File: src/rtl/load_vec_if.sv
`default_nettype none
// +----------------------------------------------------------------------+
// | Module      : load_vec_if                                            |
// | Description : Signal bundle for the vector load unit. It carries the |
// |               command port, the DRAM read port and the               |
// |               vector-buffer write port.                              |
// | Revision    : 1.0 - initial release                                  |
// +----------------------------------------------------------------------+
interface load_vec_if #(
  parameter int ADDR_WIDTH = 24,
  parameter int DATA_WIDTH = 8,
  parameter int TILE_WIDTH = 256
);
  localparam int TILE_ELEMS = TILE_WIDTH / DATA_WIDTH;

  // Command port
  logic                  start;
  logic [ADDR_WIDTH-1:0] dram_addr;
  logic [9:0]            length;
  logic [4:0]            buf_id;
  logic                  busy;
  logic                  done;

  // DRAM read port: one outstanding request at a time
  logic                  mem_req;
  logic [ADDR_WIDTH-1:0] mem_addr;
  logic [DATA_WIDTH-1:0] mem_rdata;
  logic                  mem_valid;

  // Vector buffer write port: element i of the tile is buf_write_data[i]
  logic                                      buf_write_en;
  logic [4:0]                                buf_write_id;
  logic [0:TILE_ELEMS-1][DATA_WIDTH-1:0]     buf_write_data;
  logic                                      buf_write_done;

  // Environment side: issues commands, serves reads, accepts tiles
  modport master (
    output start, dram_addr, length, buf_id, mem_rdata, mem_valid, buf_write_done,
    input  busy, done, mem_req, mem_addr, buf_write_en, buf_write_id, buf_write_data
  );

  // Load unit side
  modport slave (
    input  start, dram_addr, length, buf_id, mem_rdata, mem_valid, buf_write_done,
    output busy, done, mem_req, mem_addr, buf_write_en, buf_write_id, buf_write_data
  );
endinterface
`default_nettype wire

File: src/rtl/load_vec.sv
`default_nettype none
// +----------------------------------------------------------------------+
// | Module      : load_vec                                               |
// | Description : Vector load unit. Reads a run of bytes from DRAM, one  |
// |               outstanding read at a time, and packs them into tiles  |
// |               written to the vector buffer file. Unused tail         |
// |               elements of the last tile are zero.                    |
// | Revision    : 1.0 - initial release                                  |
// +----------------------------------------------------------------------+
module load_vec #(
  parameter int ADDR_WIDTH = 24,
  parameter int DATA_WIDTH = 8,
  parameter int TILE_WIDTH = 256
) (
  input  wire        clk,
  input  wire        rst_n,
  load_vec_if.slave  lv_io
);

  localparam int TILE_ELEMS = TILE_WIDTH / DATA_WIDTH;
  localparam int IDX_W      = $clog2(TILE_ELEMS);
  localparam int LEN_W      = 10;
  localparam int ID_W       = 5;

  localparam logic [IDX_W-1:0]      LAST_IDX  = IDX_W'(TILE_ELEMS - 1);
  localparam logic [ADDR_WIDTH-1:0] TILE_STEP = ADDR_WIDTH'(TILE_ELEMS);

  typedef enum logic [2:0] {
    S_IDLE   = 3'd0,
    S_REQ    = 3'd1,
    S_WAIT   = 3'd2,
    S_WRITE  = 3'd3,
    S_FINISH = 3'd4
  } state_t;

  state_t state_q, state_d;

  // Transfer context
  logic [ADDR_WIDTH-1:0] base_addr_q, base_addr_d;
  logic [IDX_W-1:0]      elem_idx_q,  elem_idx_d;
  logic [LEN_W-1:0]      loaded_q,    loaded_d;
  logic [LEN_W-1:0]      length_q,    length_d;
  logic [ID_W-1:0]       buf_id_q,    buf_id_d;

  // Tile under construction; it also feeds the buffer write data directly
  logic [0:TILE_ELEMS-1][DATA_WIDTH-1:0] tile_q, tile_d;

  // Registered outputs
  logic                  mem_req_q,  mem_req_d;
  logic [ADDR_WIDTH-1:0] mem_addr_q, mem_addr_d;
  logic                  buf_we_q,   buf_we_d;
  logic                  busy_q,     busy_d;
  logic                  done_q,     done_d;

  // Next-state logic; outputs are derived from the next state so that
  // they are registered yet line up with the state they describe.
  always_comb begin
    state_d     = state_q;
    base_addr_d = base_addr_q;
    elem_idx_d  = elem_idx_q;
    loaded_d    = loaded_q;
    length_d    = length_q;
    buf_id_d    = buf_id_q;
    tile_d      = tile_q;

    case (state_q)
      S_IDLE: begin
        if (lv_io.start) begin
          base_addr_d = lv_io.dram_addr;
          buf_id_d    = lv_io.buf_id;
          length_d    = lv_io.length;
          elem_idx_d  = '0;
          loaded_d    = '0;
          tile_d      = '0;
          state_d     = (lv_io.length == '0) ? S_FINISH : S_REQ;
        end
      end

      S_REQ: begin
        state_d = S_WAIT;
      end

      S_WAIT: begin
        if (lv_io.mem_valid) begin
          tile_d[elem_idx_q] = lv_io.mem_rdata;
          loaded_d           = loaded_q + LEN_W'(1);
          elem_idx_d         = elem_idx_q + IDX_W'(1);
          // Flush on a full tile or on the last requested element
          if ((elem_idx_q == LAST_IDX) || ((loaded_q + LEN_W'(1)) == length_q)) begin
            state_d = S_WRITE;
          end else begin
            state_d = S_REQ;
          end
        end
      end

      S_WRITE: begin
        if (lv_io.buf_write_done) begin
          // Clearing here is what zero-pads a partial last tile
          tile_d = '0;
          if (loaded_q == length_q) begin
            state_d = S_FINISH;
          end else begin
            base_addr_d = base_addr_q + TILE_STEP;
            elem_idx_d  = '0;
            state_d     = S_REQ;
          end
        end
      end

      S_FINISH: begin
        state_d = S_IDLE;
      end

      default: begin
        state_d = S_IDLE;
      end
    endcase

    mem_req_d  = (state_d == S_REQ);
    mem_addr_d = mem_req_d ? (base_addr_d + ADDR_WIDTH'(elem_idx_d)) : mem_addr_q;
    buf_we_d   = (state_d == S_WRITE);
    busy_d     = (state_d != S_IDLE);
    done_d     = (state_d == S_FINISH);
  end

  // State, context and output registers; reset discards any partial tile
  always_ff @(posedge clk or negedge rst_n) begin
    if (!rst_n) begin
      state_q     <= S_IDLE;
      base_addr_q <= '0;
      elem_idx_q  <= '0;
      loaded_q    <= '0;
      length_q    <= '0;
      buf_id_q    <= '0;
      tile_q      <= '0;
      mem_req_q   <= 1'b0;
      mem_addr_q  <= '0;
      buf_we_q    <= 1'b0;
      busy_q      <= 1'b0;
      done_q      <= 1'b0;
    end else begin
      state_q     <= state_d;
      base_addr_q <= base_addr_d;
      elem_idx_q  <= elem_idx_d;
      loaded_q    <= loaded_d;
      length_q    <= length_d;
      buf_id_q    <= buf_id_d;
      tile_q      <= tile_d;
      mem_req_q   <= mem_req_d;
      mem_addr_q  <= mem_addr_d;
      buf_we_q    <= buf_we_d;
      busy_q      <= busy_d;
      done_q      <= done_d;
    end
  end

  assign lv_io.mem_req        = mem_req_q;
  assign lv_io.mem_addr       = mem_addr_q;
  assign lv_io.buf_write_en   = buf_we_q;
  assign lv_io.buf_write_id   = buf_id_q;
  assign lv_io.buf_write_data = tile_q;
  assign lv_io.busy           = busy_q;
  assign lv_io.done           = done_q;

endmodule
`default_nettype wire

File: src/flat_wrapper.sv
// flat-port wrapper written by rule: the top's interface ports become plain ports
module load_vec_flat 
#(
  parameter int ADDR_WIDTH = 24,
  parameter int DATA_WIDTH = 8,
  parameter int TILE_WIDTH = 256
)
  (clk, rst_n, lv_io_start, lv_io_dram_addr, lv_io_length, lv_io_buf_id, lv_io_mem_rdata, lv_io_mem_valid, lv_io_buf_write_done, lv_io_busy, lv_io_done, lv_io_mem_req, lv_io_mem_addr, lv_io_buf_write_en, lv_io_buf_write_id, lv_io_buf_write_data);
  load_vec_if #(.ADDR_WIDTH(ADDR_WIDTH), .DATA_WIDTH(DATA_WIDTH), .TILE_WIDTH(TILE_WIDTH)) lv_io_i ();
  input  wire clk;
  input  wire rst_n;
  input wire logic [$bits(lv_io_i.start)-1:0] lv_io_start;
  input wire logic [$bits(lv_io_i.dram_addr)-1:0] lv_io_dram_addr;
  input wire logic [$bits(lv_io_i.length)-1:0] lv_io_length;
  input wire logic [$bits(lv_io_i.buf_id)-1:0] lv_io_buf_id;
  input wire logic [$bits(lv_io_i.mem_rdata)-1:0] lv_io_mem_rdata;
  input wire logic [$bits(lv_io_i.mem_valid)-1:0] lv_io_mem_valid;
  input wire logic [$bits(lv_io_i.buf_write_done)-1:0] lv_io_buf_write_done;
  output wire logic [$bits(lv_io_i.busy)-1:0] lv_io_busy;
  output wire logic [$bits(lv_io_i.done)-1:0] lv_io_done;
  output wire logic [$bits(lv_io_i.mem_req)-1:0] lv_io_mem_req;
  output wire logic [$bits(lv_io_i.mem_addr)-1:0] lv_io_mem_addr;
  output wire logic [$bits(lv_io_i.buf_write_en)-1:0] lv_io_buf_write_en;
  output wire logic [$bits(lv_io_i.buf_write_id)-1:0] lv_io_buf_write_id;
  output wire logic [$bits(lv_io_i.buf_write_data)-1:0] lv_io_buf_write_data;
  assign lv_io_i.start = lv_io_start;
  assign lv_io_i.dram_addr = lv_io_dram_addr;
  assign lv_io_i.length = lv_io_length;
  assign lv_io_i.buf_id = lv_io_buf_id;
  assign lv_io_i.mem_rdata = lv_io_mem_rdata;
  assign lv_io_i.mem_valid = lv_io_mem_valid;
  assign lv_io_i.buf_write_done = lv_io_buf_write_done;
  assign lv_io_busy = lv_io_i.busy;
  assign lv_io_done = lv_io_i.done;
  assign lv_io_mem_req = lv_io_i.mem_req;
  assign lv_io_mem_addr = lv_io_i.mem_addr;
  assign lv_io_buf_write_en = lv_io_i.buf_write_en;
  assign lv_io_buf_write_id = lv_io_i.buf_write_id;
  assign lv_io_buf_write_data = lv_io_i.buf_write_data;
  load_vec #(.ADDR_WIDTH(ADDR_WIDTH), .DATA_WIDTH(DATA_WIDTH), .TILE_WIDTH(TILE_WIDTH)) u_core (.clk(clk), .rst_n(rst_n), .lv_io(lv_io_i));
endmodule
File: config.mk
export PLATFORM = asap7
export DESIGN_NAME = load_vec_flat
export DESIGN_NICKNAME = d
export VERILOG_FILES = /design/src/rtl/load_vec_if.sv /design/src/rtl/load_vec.sv /design/src/flat_wrapper.sv
export SDC_FILE = /design/constraint.sdc
export NUM_CORES = 1
export LEC_CHECK = 0
export CAP_MARGIN = 20
export CORE_MARGIN = 3
export CORE_UTILIZATION = 31
export CORNER = TC
export DETAILED_ROUTE_END_ITERATION = 10
export DONT_BUFFER_PORTS = 1
export PLACE_DENSITY = 0.45
export SKIP_LAST_GASP = 1
export SYNTH_ARGS = -nofsm -noshare
export SYNTH_HDL_FRONTEND = slang
export SYNTH_SLANG_ARGS = --single-unit
File: constraint.sdc
# times in ps, capacitances in fF
create_clock -name clk -period 930 [get_ports clk]
set_input_delay 93 -clock clk [delete_from_list [all_inputs] [get_ports clk]]
set_output_delay 93 -clock clk [all_outputs]
set_load 5 [all_outputs]
==> run_summary.xml <==
<?xml version="1.0" encoding="UTF-8"?>
<metrics>
  <group name="status">
    <metric name="outcome" unit="">finished with violations</metric>
    <metric name="violations" unit="">max-slew violations</metric>
  </group>
  <group name="synthesis">
    <metric name="synth_cell_type_count" unit="">50</metric>
    <metric name="postSynthCellCount" unit="">1657</metric>
    <metric name="synth_compound_gate_area_share" unit="">0.244</metric>
    <metric name="synth-simple-area-share" unit="">0.121</metric>
    <metric name="synth.largest_area_cell" unit="">DFFASRHQNx1_ASAP7_75t_R</metric>
    <metric name="synthTopCellsByArea" unit="">DFFASRHQNx1_ASAP7_75t_R (51%), OAI22x1_ASAP7_75t_R (15%), INVx1_ASAP7_75t_R (6.4%)</metric>
    <metric name="netlist_area_before_placement" unit="sq um">254</metric>
    <metric name="ys.warnings.count" unit="">1</metric>
    <metric name="synth.ff_latch_count" unit="">340</metric>
    <metric name="yosysMostFrequentCell" unit="">INVx1_ASAP7_75t_R</metric>
    <metric name="combinational_family_with_the_most_area_after_synthesis" unit="">compound AO/OA/AOI/OAI gates</metric>
    <metric name="avgSynthCellArea" unit="sq um">0.153</metric>
    <metric name="seq_area_frac_synth" unit="">0.507</metric>
    <metric name="netlist_top_cells_count" unit="">INVx1_ASAP7_75t_R (370), DFFASRHQNx1_ASAP7_75t_R (340), OAI22x1_ASAP7_75t_R (259)</metric>
    <metric name="dominantRegCellSynth" unit="">DFFASRHQNx1_ASAP7_75t_R</metric>
    <metric name="synthAdderAreaFrac" unit="">0.00292</metric>
    <metric name="synthXorXnorAreaFrac" unit="">0.0203</metric>
    <metric name="post-synth-top-area-fraction" unit="">0.507</metric>
    <metric name="async_flop_share" unit="">1.00</metric>
  </group>
  <group name="sta">
    <metric name="timing_worst_slew_pin_value" unit="ps">359</metric>
    <metric name="rsz0062_at_grt" unit="">false</metric>
    <metric name="final_critical_path_setup_slack" unit="ps">235</metric>
    <metric name="maxSlewViolCount" unit="">59</metric>
    <metric name="setup_total_negative_slack" unit="ps">0</metric>
    <metric name="max-slew-margin-rel" unit="">-0.121</metric>
    <metric name="hold_viol" unit="">0</metric>
    <metric name="final.min_clock_period" unit="ps">695</metric>
    <metric name="finalCritPeriodShare" unit="">0.747</metric>
    <metric name="timing.clock.skew" unit="ps">12.0</metric>
    <metric name="maxClockFrequency" unit="MHz">1440</metric>
    <metric name="timing.final.setup_violations" unit="">0</metric>
  </group>
  <group name="clock_tree">
    <metric name="clkLatencyLatePin" unit="ps">96</metric>
    <metric name="cts.htree.levels" unit="">1</metric>
    <metric name="clk_pin_slew" unit="ps">19</metric>
    <metric name="cts_setup_buffers" unit="">0</metric>
    <metric name="clockRootBuffer" unit="">BUFx8_ASAP7_75t_R</metric>
    <metric name="cts_hold_repair.buffers" unit="">17</metric>
    <metric name="cts-buffers-inserted" unit="">21</metric>
    <metric name="cts_tree" unit="">done</metric>
    <metric name="ctsLongestPathBuffers" unit="">3</metric>
    <metric name="cts.sink_count" unit="">340</metric>
  </group>
  <group name="finish">
    <metric name="post_route_cells_drive_above_1_share" unit="">0.145</metric>
    <metric name="area.growth.synth_to_final" unit="%">9.81</metric>
    <metric name="layout.filler_cells" unit="">3909</metric>
    <metric name="diode_insertion_count_for_antenna_repair" unit="">0</metric>
    <metric name="layout.nets" unit="">1980</metric>
  </group>
  <group name="route">
    <metric name="m3_length" unit="um">3730</metric>
    <metric name="drt_pre_antenna_iters" unit="">4</metric>
    <metric name="m4RoutedLength" unit="um">932</metric>
    <metric name="route.detailed.drc" unit="">0</metric>
    <metric name="drt_iter0_drc" unit="">259</metric>
    <metric name="detail_route.wl_per_cell" unit="um">3.67</metric>
    <metric name="avgViaCountPerCell" unit="">7.86</metric>
    <metric name="detailroute.via_count" unit="">17300</metric>
    <metric name="drtAntennaViolNets" unit="">0</metric>
    <metric name="postRouteWirelength" unit="um">8080</metric>
    <metric name="routed_length_on_m2" unit="um">3040</metric>
  </group>
  <group name="critical_path">
    <metric name="critical_path.slowest_cell" unit="">INVx1_ASAP7_75t_R</metric>
    <metric name="timing.critical_path.cells" unit="">INVx2 -&gt; AND3x1 -&gt; AO221x1 -&gt; NAND2x1 -&gt; OA21x2 -&gt; INVx1 -&gt; BUFx3 -&gt; NAND2x1 -&gt; AO21x1 -&gt; OA211x2</metric>
    <metric name="max_stage_delay" unit="ps">131</metric>
    <metric name="cp.required" unit="ps">1011</metric>
    <metric name="critical_path.endpoint_type" unit="">flip-flop</metric>
    <metric name="critical_path_cell_count" unit="">10</metric>
    <metric name="worst_path_buf_inv" unit="">3</metric>
    <metric name="critPathKind" unit="">reg -&gt; reg</metric>
    <metric name="timing.critical_path.arrival" unit="ps">776</metric>
    <metric name="reg2regPathDepth" unit="">10</metric>
    <metric name="critical-path-top-delay-family" unit="">buffers and inverters</metric>
    <metric name="critical_path.max_fanout" unit="">32</metric>
    <metric name="crit_top_cell" unit="">NAND2x1_ASAP7_75t_R</metric>
    <metric name="nature_of_the_critical_path_startpoint" unit="">flip-flop</metric>
  </group>
  <group name="floorplanning">
    <metric name="design.portCount" unit="">341</metric>
    <metric name="placement_rows" unit="">105</metric>
    <metric name="die_area" unit="sq um">1200</metric>
    <metric name="chipWidth" unit="um">34.6</metric>
    <metric name="starting_density_of_the_core" unit="">0.314</metric>
    <metric name="chipHeight" unit="um">34.6</metric>
    <metric name="core_area" unit="sq um">810</metric>
  </group>
  <group name="job">
    <metric name="drv_cap" unit="">0</metric>
  </group>
  <group name="place">
    <metric name="port-buffer-count" unit="">0</metric>
    <metric name="place_congestion" unit="">0.560</metric>
    <metric name="detailed_place_hpwl" unit="um">5790</metric>
    <metric name="place_worst_setup_slack" unit="ps">261</metric>
  </group>
  <group name="grt">
    <metric name="largest_net_degree_at_the_start_of_global_routing" unit="">153</metric>
    <metric name="grt_remaining_overflow" unit="">0</metric>
    <metric name="global_route.usage.total" unit="">0.0773</metric>
    <metric name="grt_pass1_vias" unit="">15100</metric>
    <metric name="grt_first_pass_wirelength" unit="um">11200</metric>
  </group>
  <group name="worst_hold_path">
    <metric name="number_of_instances_on_the_worst_hold_path" unit="">2</metric>
    <metric name="hp-class" unit="">in -&gt; reg</metric>
  </group>
  <group name="power">
    <metric name="powerDensity" unit="nW/um^2">5500</metric>
    <metric name="vdd_drop_max" unit="mV">1.49</metric>
    <metric name="p_leak" unit="nW">165</metric>
  </group>
</metrics>
==> layout by cell type (no fill, tap or decap), types with 11 or more instances in the layout <==
cell                       n
OA21x2_ASAP7_75t_R        51
INVx1_ASAP7_75t_R        370
BUFx16f_ASAP7_75t_R       18
OR2x2_ASAP7_75t_R         29
NAND2x1_ASAP7_75t_R       75
NOR2x1_ASAP7_75t_R        30
AND2x2_ASAP7_75t_R        44
AO21x1_ASAP7_75t_R        61
OAI21x1_ASAP7_75t_R       16
TIEHIx1_ASAP7_75t_R      340
AND4x1_ASAP7_75t_R        15
DFFASRHQNx1_ASAP7_75t_R  340
OAI22x1_ASAP7_75t_R      259
BUFx3_ASAP7_75t_R         12
OR4x1_ASAP7_75t_R         17
AND3x1_ASAP7_75t_R        32
OA211x2_ASAP7_75t_R       11
AO31x2_ASAP7_75t_R        12
BUFx2_ASAP7_75t_R         17
OR5x1_ASAP7_75t_R         14
OR3x1_ASAP7_75t_R         29
NAND3x1_ASAP7_75t_R       11
XNOR2x2_ASAP7_75t_R       22
==> power breakdown <==
group | switching [mW] | internal (mW) | total (mW)
Clock | 0.163 | 0.173 | 0.337
Sequential | 0.0602 | 0.364 | 0.425
Combinational | 0.525 | 0.248 | 0.774
==> per-layer routing <==
metal / global-route usage / up-vias / part of all wire
M1: - / 5713 / -
M2: 0.170 / 10400 / 0.38
M3: 0.151 / 1020 / 0.46
M4: 0.0363 / 205 / 0.12
M5: 0.0210 / 0 / 0.048
M6: 0 / 0 / 0
M7: 0 / - / 0
==> final cells by class <==
cell class                 instances  area [sq um]  area share
clock buffer                      27          7.44      0.0266
clock inverter                    10         0.904     0.00324
inverter                         375          16.5      0.0590
tie                              340          14.9      0.0533
timing repair buffer              34          4.21      0.0151
tap                              263          7.67      0.0275
sequential                       340           129       0.462
multi-input combinational        815          98.7       0.354
==> path summary, 6_finish.rpt <==
| check | from | endpoint | slack (ps) |
|---|---|---|---|
| min in group asynchronous | rst_n | u_core.lv_io.buf_write_data[185] | 17 |
| max reg2reg | u_core.state_q[1] | u_core.lv_io.mem_addr[6] | 235 |
| min | lv_io_mem_rdata[6] | u_core.lv_io.buf_write_data[214] | 15 |
| min reg2reg | u_core.lv_io.buf_write_data[143] | u_core.lv_io.buf_write_data[143] | 56 |
| max | u_core.state_q[1] | u_core.lv_io.mem_addr[6] | 235 |
| max in group asynchronous | rst_n | u_core.lv_io.buf_write_data[65] | 735 |
==> worst register-to-register path, stage delays in order, from the launching register on <==
cell,delay [ps]
DFFASRHQNx1_ASAP7_75t_R,92
INVx2_ASAP7_75t_R,37
AND3x1_ASAP7_75t_R,106
AO221x1_ASAP7_75t_R,90
NAND2x1_ASAP7_75t_R,14
OA21x2_ASAP7_75t_R,62
INVx1_ASAP7_75t_R,152
BUFx3_ASAP7_75t_R,57
NAND2x1_ASAP7_75t_R,14
AO21x1_ASAP7_75t_R,22
OA211x2_ASAP7_75t_R,35
==> kinds of logic (layout without fill, tap and decap cells) <==
group           count (synthesis)  in the layout
buf+inv                       501            446
compound gates                457            457
flops                         340            340
simple gates                  321            321
xor+xnor                       32             32
fa+ha+maj                       5              5
other cells                     1            340
==> metrics by stage <==
stage               instances  utilization  hold slack, ps  power [mW]  instance area [sq um]
global route             2204        0.345            6.48        1.60                    279
global placement         2147        0.332            57.2        1.21                    269
finish                   2204        0.345            14.6        1.54                    279
CTS                      2201        0.344           0.539        1.55                    278
floorplan                1996            -            55.1        1.14                    269
detailed placement       2147        0.332            57.0        1.21                    269
==> sequential cells by signal, summed over array words and instances (netlist names) <==
| name | count |
|---|---|
| u_core.base_addr_q | 24 |
| u_core.elem_idx_q | 5 |
| u_core.length_q | 10 |
| u_core.loaded_q | 10 |
| u_core.lv_io.buf_write_data | 256 |
| u_core.lv_io.buf_write_en | 1 |
| u_core.lv_io.buf_write_id | 5 |
| u_core.lv_io.busy | 1 |
| u_core.lv_io.done | 1 |
| u_core.lv_io.mem_addr | 24 |
| u_core.lv_io.mem_req | 1 |
| u_core.state_q | 2 |
No activity file was read; power rests on OpenSTA's default activity.
